## src/rtl/i2c_byte_controller_pkg.sv

```systemverilog
// Shared state encoding, phase constants and defaults for the I2C byte controller.
package i2c_pkg;

  typedef enum logic [2:0] {IDLE, START, DATA, ACK, STOP, HOLD} stateT;

  localparam logic [1:0] Q0 = 2'd0;
  localparam logic [1:0] Q1 = 2'd1;
  localparam logic [1:0] Q2 = 2'd2;
  localparam logic [1:0] Q3 = 2'd3;

  localparam logic I2C_ACK  = 1'b0;
  localparam logic I2C_NACK = 1'b1;

  localparam int CLK_DIV_DEFAULT = 250;

endpackage

```

## src/rtl/i2c_byte_controller_if.sv

```systemverilog
// Command-side handshake plus open-drain pad signals of the I2C byte controller.
interface i2c_byte_if;
  logic       Go;
  logic       Rw;
  logic       Restart;
  logic       StopAfter;
  logic [7:0] TxByte;
  logic [7:0] RxByte;
  logic       Busy;
  logic       Done;
  logic       AckError;
  logic       SCL;
  logic       SDAOut;
  logic       SDAIn;
  logic       SCLIn;

  modport slave (
    input  Go, Rw, Restart, StopAfter, TxByte, SDAIn, SCLIn,
    output RxByte, Busy, Done, AckError, SCL, SDAOut
  );

  modport master (
    output Go, Rw, Restart, StopAfter, TxByte, SDAIn, SCLIn,
    input  RxByte, Busy, Done, AckError, SCL, SDAOut
  );
endinterface

```

## src/rtl/i2c_byte_controller_quarter_timer.sv

```systemverilog
// Quarter-SCL-period divider: counts 0..CLK_DIV-1, ticks on the last count.
// CLK_DIV must be at least 2; freeze holds the count (used for clock stretching).
module i2c_quarter_timer #(
  parameter int CLK_DIV = 250,
  parameter int DIV_W   = 16
) (
  input  logic CLK,
  input  logic RESET,
  input  logic clear,
  input  logic freeze,
  output logic tick
);
  localparam logic [DIV_W-1:0] LAST = DIV_W'(CLK_DIV - 1);

  logic [DIV_W-1:0] count;

  always_ff @(posedge CLK or posedge RESET) begin
    if (RESET)        count <= '0;
    else if (clear)   count <= '0;
    else if (!freeze) count <= (count == LAST) ? '0 : count + DIV_W'(1);
  end

  assign tick = (count == LAST) && !freeze;
endmodule

```

## src/rtl/i2c_byte_controller.sv

```systemverilog
// Byte-level I2C master sequencer: START / 8 data bits / ACK / STOP or bus hold.
// Optional macro I2C_CLOCK_STRETCH_EN freezes the Q1 divider while a slave holds SCL low.
module i2c_byte_controller
  import i2c_pkg::*;
#(
  parameter int CLK_DIV = CLK_DIV_DEFAULT,
  parameter int DIV_W   = 16
) (
  input logic       CLK,
  input logic       RESET,
  i2c_byte_if.slave bus
);
  stateT       state, stateNext;
  logic [1:0]  phase, phaseNext;
  logic [2:0]  bitCnt, bitCntNext;
  logic [7:0]  shifter, shiftD, rxQ, rxD;
  logic        rwQ, stopQ, fromHold, rwD, stopD, fromHoldD;
  logic        sclQ, sdaQ, sclD, sdaD;
  logic        doneQ, doneD, ackErrQ, ackErrD;
  logic        loadStrb, shiftStrb, goAcc, tick, freeze;

  assign goAcc = bus.Go && (state == IDLE || state == HOLD);

`ifdef I2C_CLOCK_STRETCH_EN
  assign freeze = sclQ && (phase == Q1) && !bus.SCLIn && bus.Busy;
`else
  logic unusedSclIn;
  assign unusedSclIn = bus.SCLIn;
  assign freeze      = 1'b0;
`endif

  i2c_quarter_timer #(.CLK_DIV(CLK_DIV), .DIV_W(DIV_W)) uTimer (
    .CLK(CLK), .RESET(RESET), .clear(goAcc), .freeze(freeze), .tick(tick)
  );

  always_ff @(posedge CLK or posedge RESET) begin
    if (RESET) begin
      state    <= IDLE;
      phase    <= Q0;
      bitCnt   <= 3'd7;
      rwQ      <= 1'b0;
      stopQ    <= 1'b0;
      fromHold <= 1'b0;
      sclQ     <= 1'b1;
      sdaQ     <= 1'b1;
      doneQ    <= 1'b0;
      ackErrQ  <= 1'b0;
      rxQ      <= 8'h00;
    end else begin
      state    <= stateNext;
      phase    <= phaseNext;
      bitCnt   <= bitCntNext;
      rwQ      <= rwD;
      stopQ    <= stopD;
      fromHold <= fromHoldD;
      sclQ     <= sclD;
      sdaQ     <= sdaD;
      doneQ    <= doneD;
      ackErrQ  <= ackErrD;
      rxQ      <= rxD;
    end
  end

  always_ff @(posedge CLK) shifter <= shiftD;

  always_comb begin
    stateNext  = state;
    phaseNext  = phase;
    bitCntNext = bitCnt;
    rwD        = rwQ;
    stopD      = stopQ;
    fromHoldD  = fromHold;
    doneD      = 1'b0;
    ackErrD    = ackErrQ;
    rxD        = rxQ;
    loadStrb   = 1'b0;
    shiftStrb  = 1'b0;
    sclD       = 1'b1;
    sdaD       = sdaQ;

    case (state)
      IDLE, HOLD: begin
        if (goAcc) begin
          stateNext  = (state == HOLD && !bus.Restart) ? DATA : START;
          phaseNext  = Q0;
          bitCntNext = 3'd7;
          rwD        = bus.Rw;
          stopD      = bus.StopAfter;
          fromHoldD  = (state == HOLD);
          ackErrD    = 1'b0;
          loadStrb   = 1'b1;
        end
      end
      default: begin
        if (tick) begin
          phaseNext = phase + 2'd1;
          case (state)
            START: if (phase == Q3) stateNext = DATA;
            DATA: begin
              // One shift per bit at Q1 end: samples SDA for reads and exposes the next MSB for writes.
              if (phase == Q1) shiftStrb = 1'b1;
              if (phase == Q3) begin
                if (bitCnt == 3'd0) begin
                  stateNext = ACK;
                  if (rwQ) rxD = shifter;
                end else begin
                  bitCntNext = bitCnt - 3'd1;
                end
              end
            end
            ACK: begin
              if (phase == Q1 && !rwQ) ackErrD = bus.SDAIn;
              if (phase == Q3) begin
                if (stopQ) begin
                  stateNext = STOP;
                end else begin
                  stateNext = HOLD;
                  doneD     = 1'b1;
                end
              end
            end
            STOP: begin
              if (phase == Q3) begin
                stateNext = IDLE;
                doneD     = 1'b1;
              end
            end
            default: ;
          endcase
        end
      end
    endcase

    shiftD = loadStrb  ? (bus.Rw ? 8'hFF : bus.TxByte) :
             shiftStrb ? {shifter[6:0], bus.SDAIn} : shifter;

    // Pad drive is decoded from the next state so it changes in lockstep with the phase.
    case (stateNext)
      IDLE: begin sclD = 1'b1; sdaD = 1'b1; end
      HOLD: sclD = 1'b0;
      START: begin
        sclD = (phaseNext == Q0) ? !fromHoldD : (phaseNext != Q3);
        sdaD = !phaseNext[1];
      end
      DATA: begin
        sclD = (phaseNext == Q1) || (phaseNext == Q2);
        if (phaseNext == Q0) sdaD = rwD ? 1'b1 : shiftD[7];
      end
      ACK: begin
        sclD = (phaseNext == Q1) || (phaseNext == Q2);
        sdaD = rwD ? (stopD ? I2C_NACK : I2C_ACK) : 1'b1;
      end
      STOP: begin
        sclD = (phaseNext != Q0);
        sdaD = phaseNext[1];
      end
      default: ;
    endcase
  end

  assign bus.SCL      = sclQ;
  assign bus.SDAOut   = sdaQ;
  assign bus.Busy     = (state != IDLE) && (state != HOLD);
  assign bus.Done     = doneQ;
  assign bus.AckError = ackErrQ;
  assign bus.RxByte   = rxQ;
endmodule
```

## src/flat_wrapper.sv

```systemverilog
// flat-port wrapper written by rule: the top's interface ports become plain ports
module i2c_byte_controller_flat import i2c_pkg::*;
#(
  parameter int CLK_DIV = CLK_DIV_DEFAULT,
  parameter int DIV_W   = 16
)
  (CLK, RESET, bus_Go, bus_Rw, bus_Restart, bus_StopAfter, bus_TxByte, bus_SDAIn, bus_SCLIn, bus_RxByte, bus_Busy, bus_Done, bus_AckError, bus_SCL, bus_SDAOut);
  i2c_byte_if bus_i ();
  input logic CLK;
  input logic RESET;
  input wire logic [$bits(bus_i.Go)-1:0] bus_Go;
  input wire logic [$bits(bus_i.Rw)-1:0] bus_Rw;
  input wire logic [$bits(bus_i.Restart)-1:0] bus_Restart;
  input wire logic [$bits(bus_i.StopAfter)-1:0] bus_StopAfter;
  input wire logic [$bits(bus_i.TxByte)-1:0] bus_TxByte;
  input wire logic [$bits(bus_i.SDAIn)-1:0] bus_SDAIn;
  input wire logic [$bits(bus_i.SCLIn)-1:0] bus_SCLIn;
  output wire logic [$bits(bus_i.RxByte)-1:0] bus_RxByte;
  output wire logic [$bits(bus_i.Busy)-1:0] bus_Busy;
  output wire logic [$bits(bus_i.Done)-1:0] bus_Done;
  output wire logic [$bits(bus_i.AckError)-1:0] bus_AckError;
  output wire logic [$bits(bus_i.SCL)-1:0] bus_SCL;
  output wire logic [$bits(bus_i.SDAOut)-1:0] bus_SDAOut;
  assign bus_i.Go = bus_Go;
  assign bus_i.Rw = bus_Rw;
  assign bus_i.Restart = bus_Restart;
  assign bus_i.StopAfter = bus_StopAfter;
  assign bus_i.TxByte = bus_TxByte;
  assign bus_i.SDAIn = bus_SDAIn;
  assign bus_i.SCLIn = bus_SCLIn;
  assign bus_RxByte = bus_i.RxByte;
  assign bus_Busy = bus_i.Busy;
  assign bus_Done = bus_i.Done;
  assign bus_AckError = bus_i.AckError;
  assign bus_SCL = bus_i.SCL;
  assign bus_SDAOut = bus_i.SDAOut;
  i2c_byte_controller #(.CLK_DIV(CLK_DIV), .DIV_W(DIV_W)) u_core (.CLK(CLK), .RESET(RESET), .bus(bus_i));
endmodule
```

## config.mk

```make
export PLATFORM = asap7
export DESIGN_NAME = i2c_byte_controller_flat
export DESIGN_NICKNAME = d
export VERILOG_FILES = /design/src/rtl/i2c_byte_controller_pkg.sv /design/src/rtl/i2c_byte_controller_if.sv /design/src/rtl/i2c_byte_controller_quarter_timer.sv /design/src/rtl/i2c_byte_controller.sv /design/src/flat_wrapper.sv
export SDC_FILE = /design/constraint.sdc
export NUM_CORES = 1
export LEC_CHECK = 0
export ABC_AREA = 1
export BUFFER_PORTS_ARGS = -buffer_cell BUFx2_ASAP7_75t_R
export CAP_MARGIN = 20
export CORE_MARGIN = 1
export CORE_UTILIZATION = 50
export CORNER = BC
export CTS_CLUSTER_SIZE = 25
export DETAILED_ROUTE_END_ITERATION = 10
export GPL_ROUTABILITY_DRIVEN = 0
export PLACE_DENSITY = 0.73
export REMOVE_ABC_BUFFERS = 1
export SYNTH_ARGS = -nofsm -noshare
export SYNTH_HDL_FRONTEND = slang
export SYNTH_SLANG_ARGS = --single-unit
export TNS_END_PERCENT = 30
```

## constraint.sdc

```tcl
# times in ps, capacitances in fF
create_clock -name CLK -period 235 [get_ports CLK]
set_input_delay 35.25 -clock CLK [delete_from_list [all_inputs] [get_ports CLK]]
set_output_delay 35.25 -clock CLK [all_outputs]
set_load 3 [all_outputs]
```

== Word-level counts from Yosys, hierarchy flattened ==
Index checks and enable logic that the tools add are counted.

* Flip-flop bits (word level): 47
* Bits in latches: 0
* Bits in writable memories: 0
* Memory bits (read-only): 0
* Output and inout port bits: 13
* Word-level logic and storage cells: 122
* Memories kept: 0

* $add $sub $neg: 3
* Multiply operators: 0
* Divide/modulo/power cells: 0
* $lt $le $gt $ge: 0
* Equality and inequality tests: 20
* Shift-type cells: 0
* Mux-type cells: 55
* Bitwise logic cells: 1
* Reductions and logical operators: 29

{| class="wikitable"
|+ Operator list
! operator !! number
|-
| 3-bit two-way mux || 14
|-
| 16-bit two-way mux || 2
|-
| 1-bit two-way mux || 28
|-
| 8-bit two-way mux || 3
|-
| 16-bit by 1-bit adder with 16-bit output, second input constant || 1
|-
| 16-bit by 8-bit equality test with 1-bit output, second input constant || 1
|-
| 2-bit nonzero test || 7
|-
| 3-bit by 2-bit equality test with 1-bit output, second input constant || 4
|-
| 3-bit equality test, second input constant || 4
|-
| 3-bit one-hot mux with 4 select lines || 1
|-
| 3-bit logical NOT || 3
|-
| 2-bit two-way mux || 4
|-
| 3-bit by 1-bit equality test with 1-bit output, second input constant || 2
|-
| 6-bit AND reduction || 1
|-
| 1-bit one-hot mux with 5 select lines || 1
|-
| 5-bit AND reduction || 1
|-
| 5-bit nonzero test || 1
|-
| 2-bit by 1-bit equality test with 1-bit output, second input constant || 2
|-
| 2-bit equality test, second input constant || 2
|-
| 1-bit logical AND || 4
|-
| 1-bit logical NOT || 4
|-
| 2-bit by 1-bit inequality test with 1-bit output, second input constant || 2
|-
| 2-bit inequality test, second input constant || 2
|-
| 1-bit one-hot mux with 4 select lines || 1
|-
| 11 further kinds || 13
|}

== Logic depth before layout (Yosys ltp) ==
Gate-level depths: netlist (run 1).

* Depth in word-level cells: 10
* Depth in mapped cells: 14

== Cells and area by module ==
From an unflattened synthesis (run 1), not the netlist that was laid out.

* Cells, all modules: 355
* Area total of the unflattened synthesis: 45.694 µm²

{| class="wikitable"
|+ By module, submodules not included
! module !! instances !! cells each !! area an instance (µm²)
|-
| i2c_byte_controller || 1 || 235 || 29.350
|-
| i2c_quarter_timer || 1 || 120 || 16.344
|}

== Worst setup path after synthesis (run 1) ==
No wires, ideal clock.

* Path kind: register to register
* Start point: register u_core.uTimer.count[15]
* End point: register u_core.sdaQ, in the netlist u_core.bus.SDAOut
* Setup time: 15.0 ps
* Arrival time: 217.0 ps
* Setup slack: 3.0 ps
* Cell stages (with the launch flop): 14
* Path buffers: 0
* Period minus slack after synthesis: 232.0 ps
* Cell sequence: DFFASRHQNx1 > NAND2x1 > INVx1 > NAND2x1 > NOR2x1 > NAND2x1 > NOR2x1 > AOI21x1 > NAND2x2 > NAND2x2 > NOR2x2 > NOR2x1 > NOR2x1 > AOI21x1

* Elaborated cells on any way between the ends: 22
* Those cells by class: eq/ne (6); mux (11); reduce/logical (5)

{| class="wikitable"
|+ RTL lines
! what !! RTL line !! source
|-
| start: declaration || i2c_byte_controller_quarter_timer.sv:15 || <nowiki>logic [DIV_W-1:0] count;</nowiki>
|-
| start signal: assignment || i2c_byte_controller_quarter_timer.sv:20 || <nowiki>else if (!freeze) count <= (count == LAST) ? '0 : count + DIV_W'(1);</nowiki>
|-
| 16-bit by 8-bit equality test with 1-bit output * || i2c_byte_controller_quarter_timer.sv:23 || <nowiki>assign tick = (count == LAST) && !freeze;</nowiki>
|-
| 3-bit two-way mux * || i2c_byte_controller.sv:95 || <nowiki>if (tick) begin</nowiki>
|-
| 3-bit two-way mux * || i2c_byte_controller.sv:81 || <nowiki>case (state)</nowiki>
|-
| net u_core.stateNext[0] || i2c_byte_controller.sv:13 || <nowiki>stateT state, stateNext;</nowiki>
|-
| 3-bit by 1-bit equality test with 1-bit output, or another cell as far along || i2c_byte_controller.sv:138 || <nowiki>case (stateNext)</nowiki>
|-
| 5-bit nonzero test (no line) or 2-bit by 1-bit inequality test with 1-bit output (tied branches) || n/a ||
|-
| 2-bit AND reduction (no line) || n/a ||
|-
| end signal: assignment || i2c_byte_controller.sv:45 || <nowiki>sdaQ <= 1'b1;</nowiki>
|-
| end signal: assignment || i2c_byte_controller.sv:57 || <nowiki>sdaQ <= sdaD;</nowiki>
|-
| end: declaration || i2c_byte_controller.sv:18 || <nowiki>logic sclQ, sdaQ, sclD, sdaD;</nowiki>
|}

Mark *: on every way through the listed nets, which the timed path passes. The rest lies on a longest branch. The select of a mux whose other input is x is not followed.
A chain may end at the register's enable or synchronous reset.

== Worst setup path in the final report (run 1) ==
* Start point: register u_core.state[2]
* End point: register u_core.sdaQ, in the netlist u_core.bus.SDAOut

* Longest elaborated chain between the ends: 9
* Elaborated cells on any way between the ends: 48
* Those cells by class: eq/ne (10); mux (28); reduce/logical (10)

{| class="wikitable"
|+ Ends and longest elaborated chain
! what !! RTL line !! source
|-
| start: declaration || i2c_byte_controller.sv:13 ||
|-
| start signal: assignment || i2c_byte_controller.sv:50 || <nowiki>state <= stateNext;</nowiki>
|-
| 3-bit by 2-bit equality test with 1-bit output, or another cell as far along || i2c_byte_controller.sv:97 || <nowiki>case (state)</nowiki>
|-
| 1-bit two-way mux or 1-bit logical OR (tied branches) || i2c_byte_controller.sv:97, i2c_byte_controller.sv:22 ||
|-
| 1-bit two-way mux or 1-bit logical AND (tied branches) || i2c_byte_controller.sv:95, i2c_byte_controller.sv:22 ||
|-
| 1-bit two-way mux, on equally long branches || i2c_byte_controller.sv:81, i2c_byte_controller.sv:83 ||
|-
| 8-bit two-way mux or 1-bit two-way mux (tied branches) || i2c_byte_controller.sv:135, i2c_byte_controller.sv:81 ||
|-
| 8-bit two-way mux * || i2c_byte_controller.sv:134 || <nowiki>shiftD = loadStrb ? (bus.Rw ? 8'hFF : bus.TxByte) :</nowiki>
|-
| net u_core.shiftD[7] || i2c_byte_controller.sv:16 || <nowiki>logic [7:0] shifter, shiftD, rxQ, rxD;</nowiki>
|-
| 1-bit two-way mux * (2 in a row) || i2c_byte_controller.sv:147 || <nowiki>if (phaseNext == Q0) sdaD = rwD ? 1'b1 : shiftD[7];</nowiki>
|-
| 1-bit one-hot mux with 5 select lines * || i2c_byte_controller.sv:138 ||
|}

Marked as above.

==> metrics.md, run 1 <==
| Metric | Value |
|---|---|
| Status | `finished, violations left` |
| Violated checks | `setup timing` |
| Fmax | `4110 MHz` |
| Synthesized-area fraction occupied by adder cells | `0` |
| FP Rows | `36` |
| Crit path largest cell delay | `47 ps` |
| Asr flop ratio synth | `0.830` |
| Die W | `11.8 um` |
| R2R Path End | `u_core.bus.SDAOut$_DFFE_PP1P_` |
| Largest cells by area after synthesis | `DFFASRHQNx1 31%, NAND2x1 11%, NOR2x1 9.8%, INVx1 5.2%, DFFHQNx1 4.8%` |
| Finished Layout Cells | `566` |
| Synthesis-stage register bit count | `47` |
| CTS tree | `done` |
| Pre-Repair DR Iteration Count | `2` |
| Req. time, crit path | `264 ps` |
| Tmin final | `243 ps` |
| IO buf count | `27` |
| Avg Cell Area, Syn | `0.127 um^2` |
| RSZ-0062 raised after global routing | `yes` |
| Hold WC Path Type | `in2async` |
| Top cell type's share of synthesized area | `0.307` |
| Setup slack, reg-to-reg | `-8 ps` |
| Yosys warnings | `1` |
| Synth Flop Type | `DFFASRHQNx1` |
| Vias in the first global route | `3,204` |
| Fin. Hold Viols | `0` |
| Area leader, netlist | `DFFASRHQNx1` |
| Number of top-level pins | `29` |
| Clock Skew | `5.23 ps` |
| Cell area power density | `12,100 nW/um^2` |
| Area of the multi-input gates | `26.6 um^2` |
| Maximum VDD drop | `4.34 mV` |
| Dpl cells | `548` |
| CP Capture Type | `flop` |
| Max clock buf depth | `2` |
| Worst Slack Setup Final | `-8.25 ps` |
| CP startpoint | `u_core.state[2]$_DFF_PP0_` |
| # DRC | `0` |
| Reg2Reg Depth | `12` |
| DP Wirelength | `686 um` |
| Via count | `3,473` |
| Slew at the pin closest to its max-slew limit | `56.4 ps` |
| Final Setup Violations | `2` |
| Synth unique cells | `35` |
| Max-cap violations | `0` |
| # diodes | `0` |
| Register Area | `17.1 um^2` |
| Post-synthesis cell count | `380` |
| Worst r2r src | `u_core.state[2]$_DFF_PP0_` |
| H-Tree Depth | `2` |
| Core box area | `95.0 um^2` |
| Clock Latency Late Sink | `44 ps` |
| Max Slew Vio Count | `0` |
| DR vias/cell | `6.14` |
| Leakage | `36.4 nW` |
| Crit Path Max Fanout | `11` |
| Setup CP Type | `reg2reg` |
| Fraction of layout cells with a size suffix above 1 | `0.287` |
| Die height | `11.8 um` |
| Worst slew margin | `0.824` |
| WL/cell | `1.49 um` |
| Total congestion overflow | `0` |
| Startpoint types | `flop` |
| Area Overhead vs Synth | `21.1%` |
| Most common cell in the netlist | `NAND2x1` |
| Fillers | `520` |
| Worst path cell trace | `BUFx6f > AND2x4 > OAI21x1 > NOR2x2 > BUFx6f > INVx4 > OAI21x1 > NAND2x2 > NOR2x1 > NOR2x1 > NOR2x1 > AOI21x1` |
| Hold-fix buffers, CTS | `0` |
| DRT Wirelength | `844 um` |
| Iteration-0 DRC Markers | `66` |
| Clock slew at reported path FFs | `37 ps` |
| Netlist Area Pre-Place | `48.2 um^2` |
| Die Area | `140 um^2` |
| Crit-path slowest cell | `DFFASRHQNx1` |
| Root Driver | `BUFx2` |
| Post-synthesis simple-gate area fraction | `0.384` |
| Most numerous cell on the critical path | `NOR2x1` |
| Arr. time, crit path | `272 ps` |
| Complex-gate fraction of the synthesized area | `0.164` |
| Largest net degree at the start of global routing | `23` |
| Post-synthesis xor/xnor area fraction | `0.00363` |
| Sequential share of the synthesized area | `0.355` |
| DRT antenna net count | `0` |
| Tot GR Track Use | `0.0772` |
| Initial Util | `0.507` |
| Most instantiated cells after synthesis | `58 x NAND2x1, 57 x INVx1, 54 x NOR2x1` |
| Largest family of logic cells by synthesized area | `simple AND/OR/NAND/NOR gates` |
| Final nets | `509` |
| Total CTS buffers | `5` |
| Fin crit share | `1.04` |
| CP endpoint | `u_core.bus.SDAOut$_DFFE_PP1P_` |
| Total power | `0.708 mW` |
| Sink Count | `47` |
| First-pass GRT wire length | `1400 um` |
## stage by stage
| stage | utilization | setup TNS, ps | hold WS [ps] | worst slack, ps | instance area [um^2] |
|---|---|---|---|---|---|
| floorplan | - | -437 | 34.3 | -59.8 | 48.3 |
| CTS | 0.614 | -11.5 | 4.47 | -6.13 | 58.4 |
| global route | 0.614 | -36.6 | 2.36 | -17.6 | 58.4 |
| detailed placement | 0.595 | -3.99 | 36.1 | -3.50 | 56.5 |
| global placement | 0.595 | -1.79 | 35.7 | -1.79 | 56.5 |
| finish | 0.614 | -12.6 | 3.90 | -8.25 | 58.4 |
## power by group
group | total (mW) | switching [mW] | internal, mW
clock network | 0.153 | 0.113 | 0.0397
registers | 0.297 | 0.0252 | 0.272
logic | 0.258 | 0.146 | 0.112
## state kept, by name, summed over array words and instances, names as in the netlist
register	flops
u_core.stopQ	1
u_core.bitCnt	3
u_core.phase	2
u_core.bus.Done	1
u_core.bus.RxByte	8
u_core.bus.SCL	1
u_core.rwQ	1
u_core.fromHold	1
u_core.shifter	8
u_core.bus.SDAOut	1
u_core.state	3
u_core.bus.AckError	1
u_core.uTimer.count	16
## metal layers
metal  vias up  track usage  wire length (um)  part of all wire
M3         164        0.171               447              0.53
M6           0            0                 0                 0
M1        1384            -                 -                 -
M5           0       0.0163                20             0.024
M7           -            0                 0                 0
M2        1897        0.170               311              0.37
M4          28       0.0172                64             0.076
## cell usage in the layout, fill, tap and decap left out, types with 2 or more instances in the layout
| cell | n |
|---|---|
| AND2x2 | 8 |
| AND2x4 | 2 |
| AND3x1 | 23 |
| AND4x1 | 2 |
| AO21x1 | 14 |
| AO221x1 | 7 |
| AOI21x1 | 13 |
| BUFx2 | 32 |
| BUFx3 | 47 |
| BUFx6f | 7 |
| DFFASRHQNx1 | 39 |
| DFFHQNx1 | 8 |
| INVx1 | 56 |
| INVx2 | 4 |
| INVx4 | 3 |
| NAND2x1 | 58 |
| NAND2x2 | 9 |
| NAND3x1 | 7 |
| NOR2x1 | 54 |
| NOR2x2 | 6 |
| NOR3x1 | 5 |
| OA21x2 | 14 |
| OAI21x1 | 20 |
| OR2x2 | 3 |
| OR4x1 | 4 |
| TIEHIx1 | 39 |
## worst max-delay path: cells and delay by family (launching register included)
kind                   cells  cell delay, ps
AOI/OAI and AO/OA          3              39
and+or+nand+nor            6              80
DFF                        1              47
buffers and inverters      3              55
## worst min-delay path by stage
stage / startpoint / to / cells past startpoint
global placement: u_core.shifter[7]$_DFF_P_ / u_core.bus.RxByte[7]$_DFFE_PP0P_ / 1
floorplan: u_core.shifter[7]$_DFF_P_ / u_core.bus.RxByte[7]$_DFFE_PP0P_ / 1
detailed placement: u_core.shifter[7]$_DFF_P_ / u_core.bus.RxByte[7]$_DFFE_PP0P_ / 1
CTS: bus_SDAIn / u_core.bus.AckError$_DFFE_PP0P_ / 3
global route: bus_SDAIn / u_core.bus.AckError$_DFFE_PP0P_ / 3
finish: RESET / u_core.bus.RxByte[3]$_DFFE_PP0P_ / 3
## kinds of logic (layout without fill, tap and decap cells)
family | after synthesis | in the layout
buffers and inverters | 76 | 152
and+or+nand+nor | 184 | 184
AOI/OAI and AO/OA | 71 | 71
other | 1 | 39
xor gates and xnor gates | 1 | 1
DFF | 47 | 47
## timing repair
| action | in CTS | in global routing |
|---|---|---|
| endpoints found under the hold margin | 0 | 0 |
| gates resized for setup | 1 | 1 |
| pin swaps | 11 | 4 |
| setup buffers | 10 | 0 |
| endpoints found under the setup margin | 2 | 5 |
## layout make-up
type | instances | area share
multi-input combinational | 256 | 0.455
tap | 72 | 0.0360
tie | 39 | 0.0292
clock inverter | 3 | 0.00824
sequential | 47 | 0.293
clock buffer | 5 | 0.00624
timing repair buffer | 81 | 0.122
inverter | 63 | 0.0507
No activity file was read; power rests on OpenSTA's default activity.
==> inputs of run 2 (changes only) <==
--- a/config.mk
+++ b/config.mk
@@ -8,7 +8,7 @@
 export ABC_AREA = 1
 export BUFFER_PORTS_ARGS = -buffer_cell BUFx2_ASAP7_75t_R
 export CAP_MARGIN = 20
-export CORE_MARGIN = 1
+export CORE_MARGIN = 2
 export CORE_UTILIZATION = 50
 export CORNER = BC
 export CTS_CLUSTER_SIZE = 25
==> metrics.md, run 2 (synthesis results as in run 1) <==
| Metric | Value |
|---|---|
| Via count | `3,422 (was 3,473)` |
| Arr. time, crit path | `276 ps (was 272 ps)` |
| Max Slew Vio Count | `0 (unchanged)` |
| Fin. Hold Viols | `0 (unchanged)` |
| Die height | `13.8 um (was 11.8 um)` |
| IO buf count | `27 (unchanged)` |
| Status | `finished, violations left (unchanged)` |
| Final Core Density | `0.658 (was 0.614)` |
| DRT Wirelength | `895 um (was 844 um)` |
| Tot GR Track Use | `0.0568 (was 0.0772)` |
| RSZ-0062 raised after global routing | `yes (unchanged)` |
| Crit Path Max Fanout | `5 (was 11)` |
| # diodes | `0 (unchanged)` |
| Initial Util | `0.525 (was 0.507)` |
| Vias in the first global route | `3,211 (was 3,204)` |
| CP Capture Type | `flop (unchanged)` |
| Fmax | `4020 MHz (was 4110 MHz)` |
| Placed cell area | `56.8 um^2 (was 56.5 um^2)` |
| Die W | `13.8 um (was 11.8 um)` |
| Hold WC Path Type | `in2reg (was in2async)` |
| Max clock buf depth | `2 (unchanged)` |
| Die Area | `191 um^2 (was 140 um^2)` |
| Hold EP | `u_core.bus.AckError$_DFFE_PP0P_` |
| H-Tree Depth | `2 (unchanged)` |
| Slew at the pin closest to its max-slew limit | `119 ps (was 56.4 ps)` |
| Sink Count | `47 (unchanged)` |
| Req. time, crit path | `263 ps (was 264 ps)` |
| Final nets | `528 (was 509)` |
| Total CTS buffers | `5 (unchanged)` |
| Tmin final | `249 ps (was 243 ps)` |
| Setup CP Type | `reg2reg (unchanged)` |
| Cell area power density | `11,900 nW/um^2 (was 12,100 nW/um^2)` |
| Reg2Reg Depth | `12 (unchanged)` |
| DP Wirelength | `706 um (was 686 um)` |
| Pre-Repair DR Iteration Count | `3 (was 2)` |
| M2 WL | `344 um (was 311 um)` |
| Fillers | `487 (was 520)` |
| Max-cap violations | `0 (unchanged)` |
| Startpoint types | `flop (unchanged)` |
| DRT antenna net count | `0 (unchanged)` |
| Clock slew at reported path FFs | `37 ps (about the same)` |
| Total congestion overflow | `0 (unchanged)` |
| Setup slack, reg-to-reg | `-14 ps (was -8 ps)` |
| Worst hold path depth | `3` |
| WL/cell | `1.54 um (was 1.49 um)` |
| Final Setup Violations | `2 (unchanged)` |
| Maximum VDD drop | `5.44 mV (was 4.34 mV)` |
| Leakage | `39.3 nW (was 36.4 nW)` |
| Core box area | `91.9 um^2 (was 95.0 um^2)` |
| Setup TNS | `-23.3 ps (was -12.6 ps)` |
| # DRC | `0 (unchanged)` |
| DR vias/cell | `5.87 (was 6.14)` |
| First-pass GRT wire length | `1470 um (was 1400 um)` |
| Area Overhead vs Synth | `25.4% (was 21.1%)` |
| Worst slew margin | `0.629 (was 0.824)` |
| Hold wc startpoint | `bus_SDAIn` |
| Largest net degree at the start of global routing | `17 (was 23)` |
| Root Driver | `BUFx2 (unchanged)` |
| Fraction of layout cells with a size suffix above 1 | `0.327 (was 0.287)` |
| Top reg by flops | `u_core.uTimer.count (unchanged)` |
| Clock Latency Late Sink | `44 ps (about the same)` |
| Most common cell after layout, fill and taps aside | `BUFx3 (was NAND2x1)` |
| R2R Path End | `u_core.bus.SCL$_DFF_PP1_ (was u_core.bus.SDAOut$_DFFE_PP1P_)` |
| Violated checks | `setup timing (unchanged)` |
| Hold-fix buffers, CTS | `0 (unchanged)` |
| Total power | `0.722 mW (was 0.708 mW)` |
| Worst r2r src | `u_core.state[0]$_DFF_PP0_ (was u_core.state[2]$_DFF_PP0_)` |
| Number of top-level pins | `29 (unchanged)` |
| Dpl cells | `552 (was 548)` |
| CTS tree | `done (unchanged)` |
| Clock Skew | `6.23 ps (was 5.23 ps)` |
| Number of flip-flops in the largest register | `16 (unchanged)` |
| Finished Layout Cells | `583 (was 566)` |
| Most frequent cells in the layout | `67 x BUFx3, 57 x NAND2x1, 54 x INVx1, 52 x NOR2x1 (was 58 x NAND2x1, 56 x INVx1, 54 x NOR2x1, 47 x BUFx3)` |
| M4 routed WL | `56 um (was 64 um)` |
| Fin crit share | `1.06 (was 1.04)` |
| FP Rows | `35 (was 36)` |
| Design Area, Final | `60.5 um^2 (was 58.4 um^2)` |
| Iteration-0 DRC Markers | `70 (was 66)` |
| Worst Slack Setup Final | `-13.7 ps (was -8.25 ps)` |
| WL M3 | `463 um (was 447 um)` |
-- run 2: how the worst max path moves through the flow --
stage,slack (ps),end,cells past startpoint,startpoint
5_1_grt,-20,u_core.bus.SCL$_DFF_PP1_,14,u_core.uTimer.count[15]$_DFF_PP0_
3_3_place_gp,-2,u_core.bus.SDAOut$_DFFE_PP1P_,13,u_core.uTimer.count[15]$_DFF_PP0_
6_report,-14,u_core.bus.SCL$_DFF_PP1_,12,u_core.state[0]$_DFF_PP0_
3_5_place_dp,-4,u_core.bus.SCL$_DFF_PP1_,11,u_core.state[2]$_DFF_PP0_
2_1_floorplan,-60,u_core.bus.SCL$_DFF_PP1_,10,u_core.state[0]$_DFF_PP0_
4_1_cts,-9,u_core.bus.SDAOut$_DFFE_PP1P_,13,u_core.uTimer.count[15]$_DFF_PP0_
-- run 2: worst max-delay path, stage by stage, from the launching register on --
cell,delay [ps]
DFFASRHQNx1,63
AND2x4,21
OAI21x1,14
BUFx6f,22
NAND2x2,10
NOR2x2,10
NAND3x2,18
BUFx6f,16
NAND3x2,9
BUFx3,16
AOI21x1,9
OAI21x1,9
NAND3x1,12
-- run 2: report_power, final --
| group | switching, mW | total [mW] | internal [mW] |
|---|---|---|---|
| Combinational | 0.153 | 0.273 | 0.120 |
| Clock | 0.113 | 0.153 | 0.0404 |
| Sequential | 0.0237 | 0.296 | 0.272 |
-- run 2: per-layer routing --
layer,global-route usage,vias up,part of all wire
M1,-,1421,-
M4,0.0116,27,0.063
M2,0.127,1859,0.38
M3,0.120,115,0.52
M6,0,0,0
M5,0.0154,0,0.034
M7,0,-,0
-- run 2: repair_timing --
action | 4_1_cts | 5_1_grt
resized for setup | 2 | 7
endpoints found under the setup margin | 4 | 12
pin swaps | 13 | 27
cloned | 0 | 0
setup buffers | 10 | 13
-- run 2: final cells by class --
| class | instances | area (um^2) | share of cell area |
|---|---|---|---|
| clock inverters | 3 | 0.496 | 0.00820 |
| well taps | 70 | 2.04 | 0.0338 |
| clock buffers | 5 | 0.365 | 0.00603 |
| multi-input cells | 256 | 27.0 | 0.447 |
| repair buffers | 100 | 8.70 | 0.144 |
| flip-flops and latches | 47 | 17.1 | 0.283 |
| inverters | 63 | 2.99 | 0.0494 |
| tie cells | 39 | 1.71 | 0.0282 |
-- run 2: stage by stage --
step / worst slack (ps) / hold slack [ps]
floorplan: -59.8 / 34.3
global placement: -2.48 / 36.0
detailed placement: -4.19 / 36.7
CTS: -9.22 / 3.95
global route: -19.7 / 1.31
finish: -13.7 / 5.48
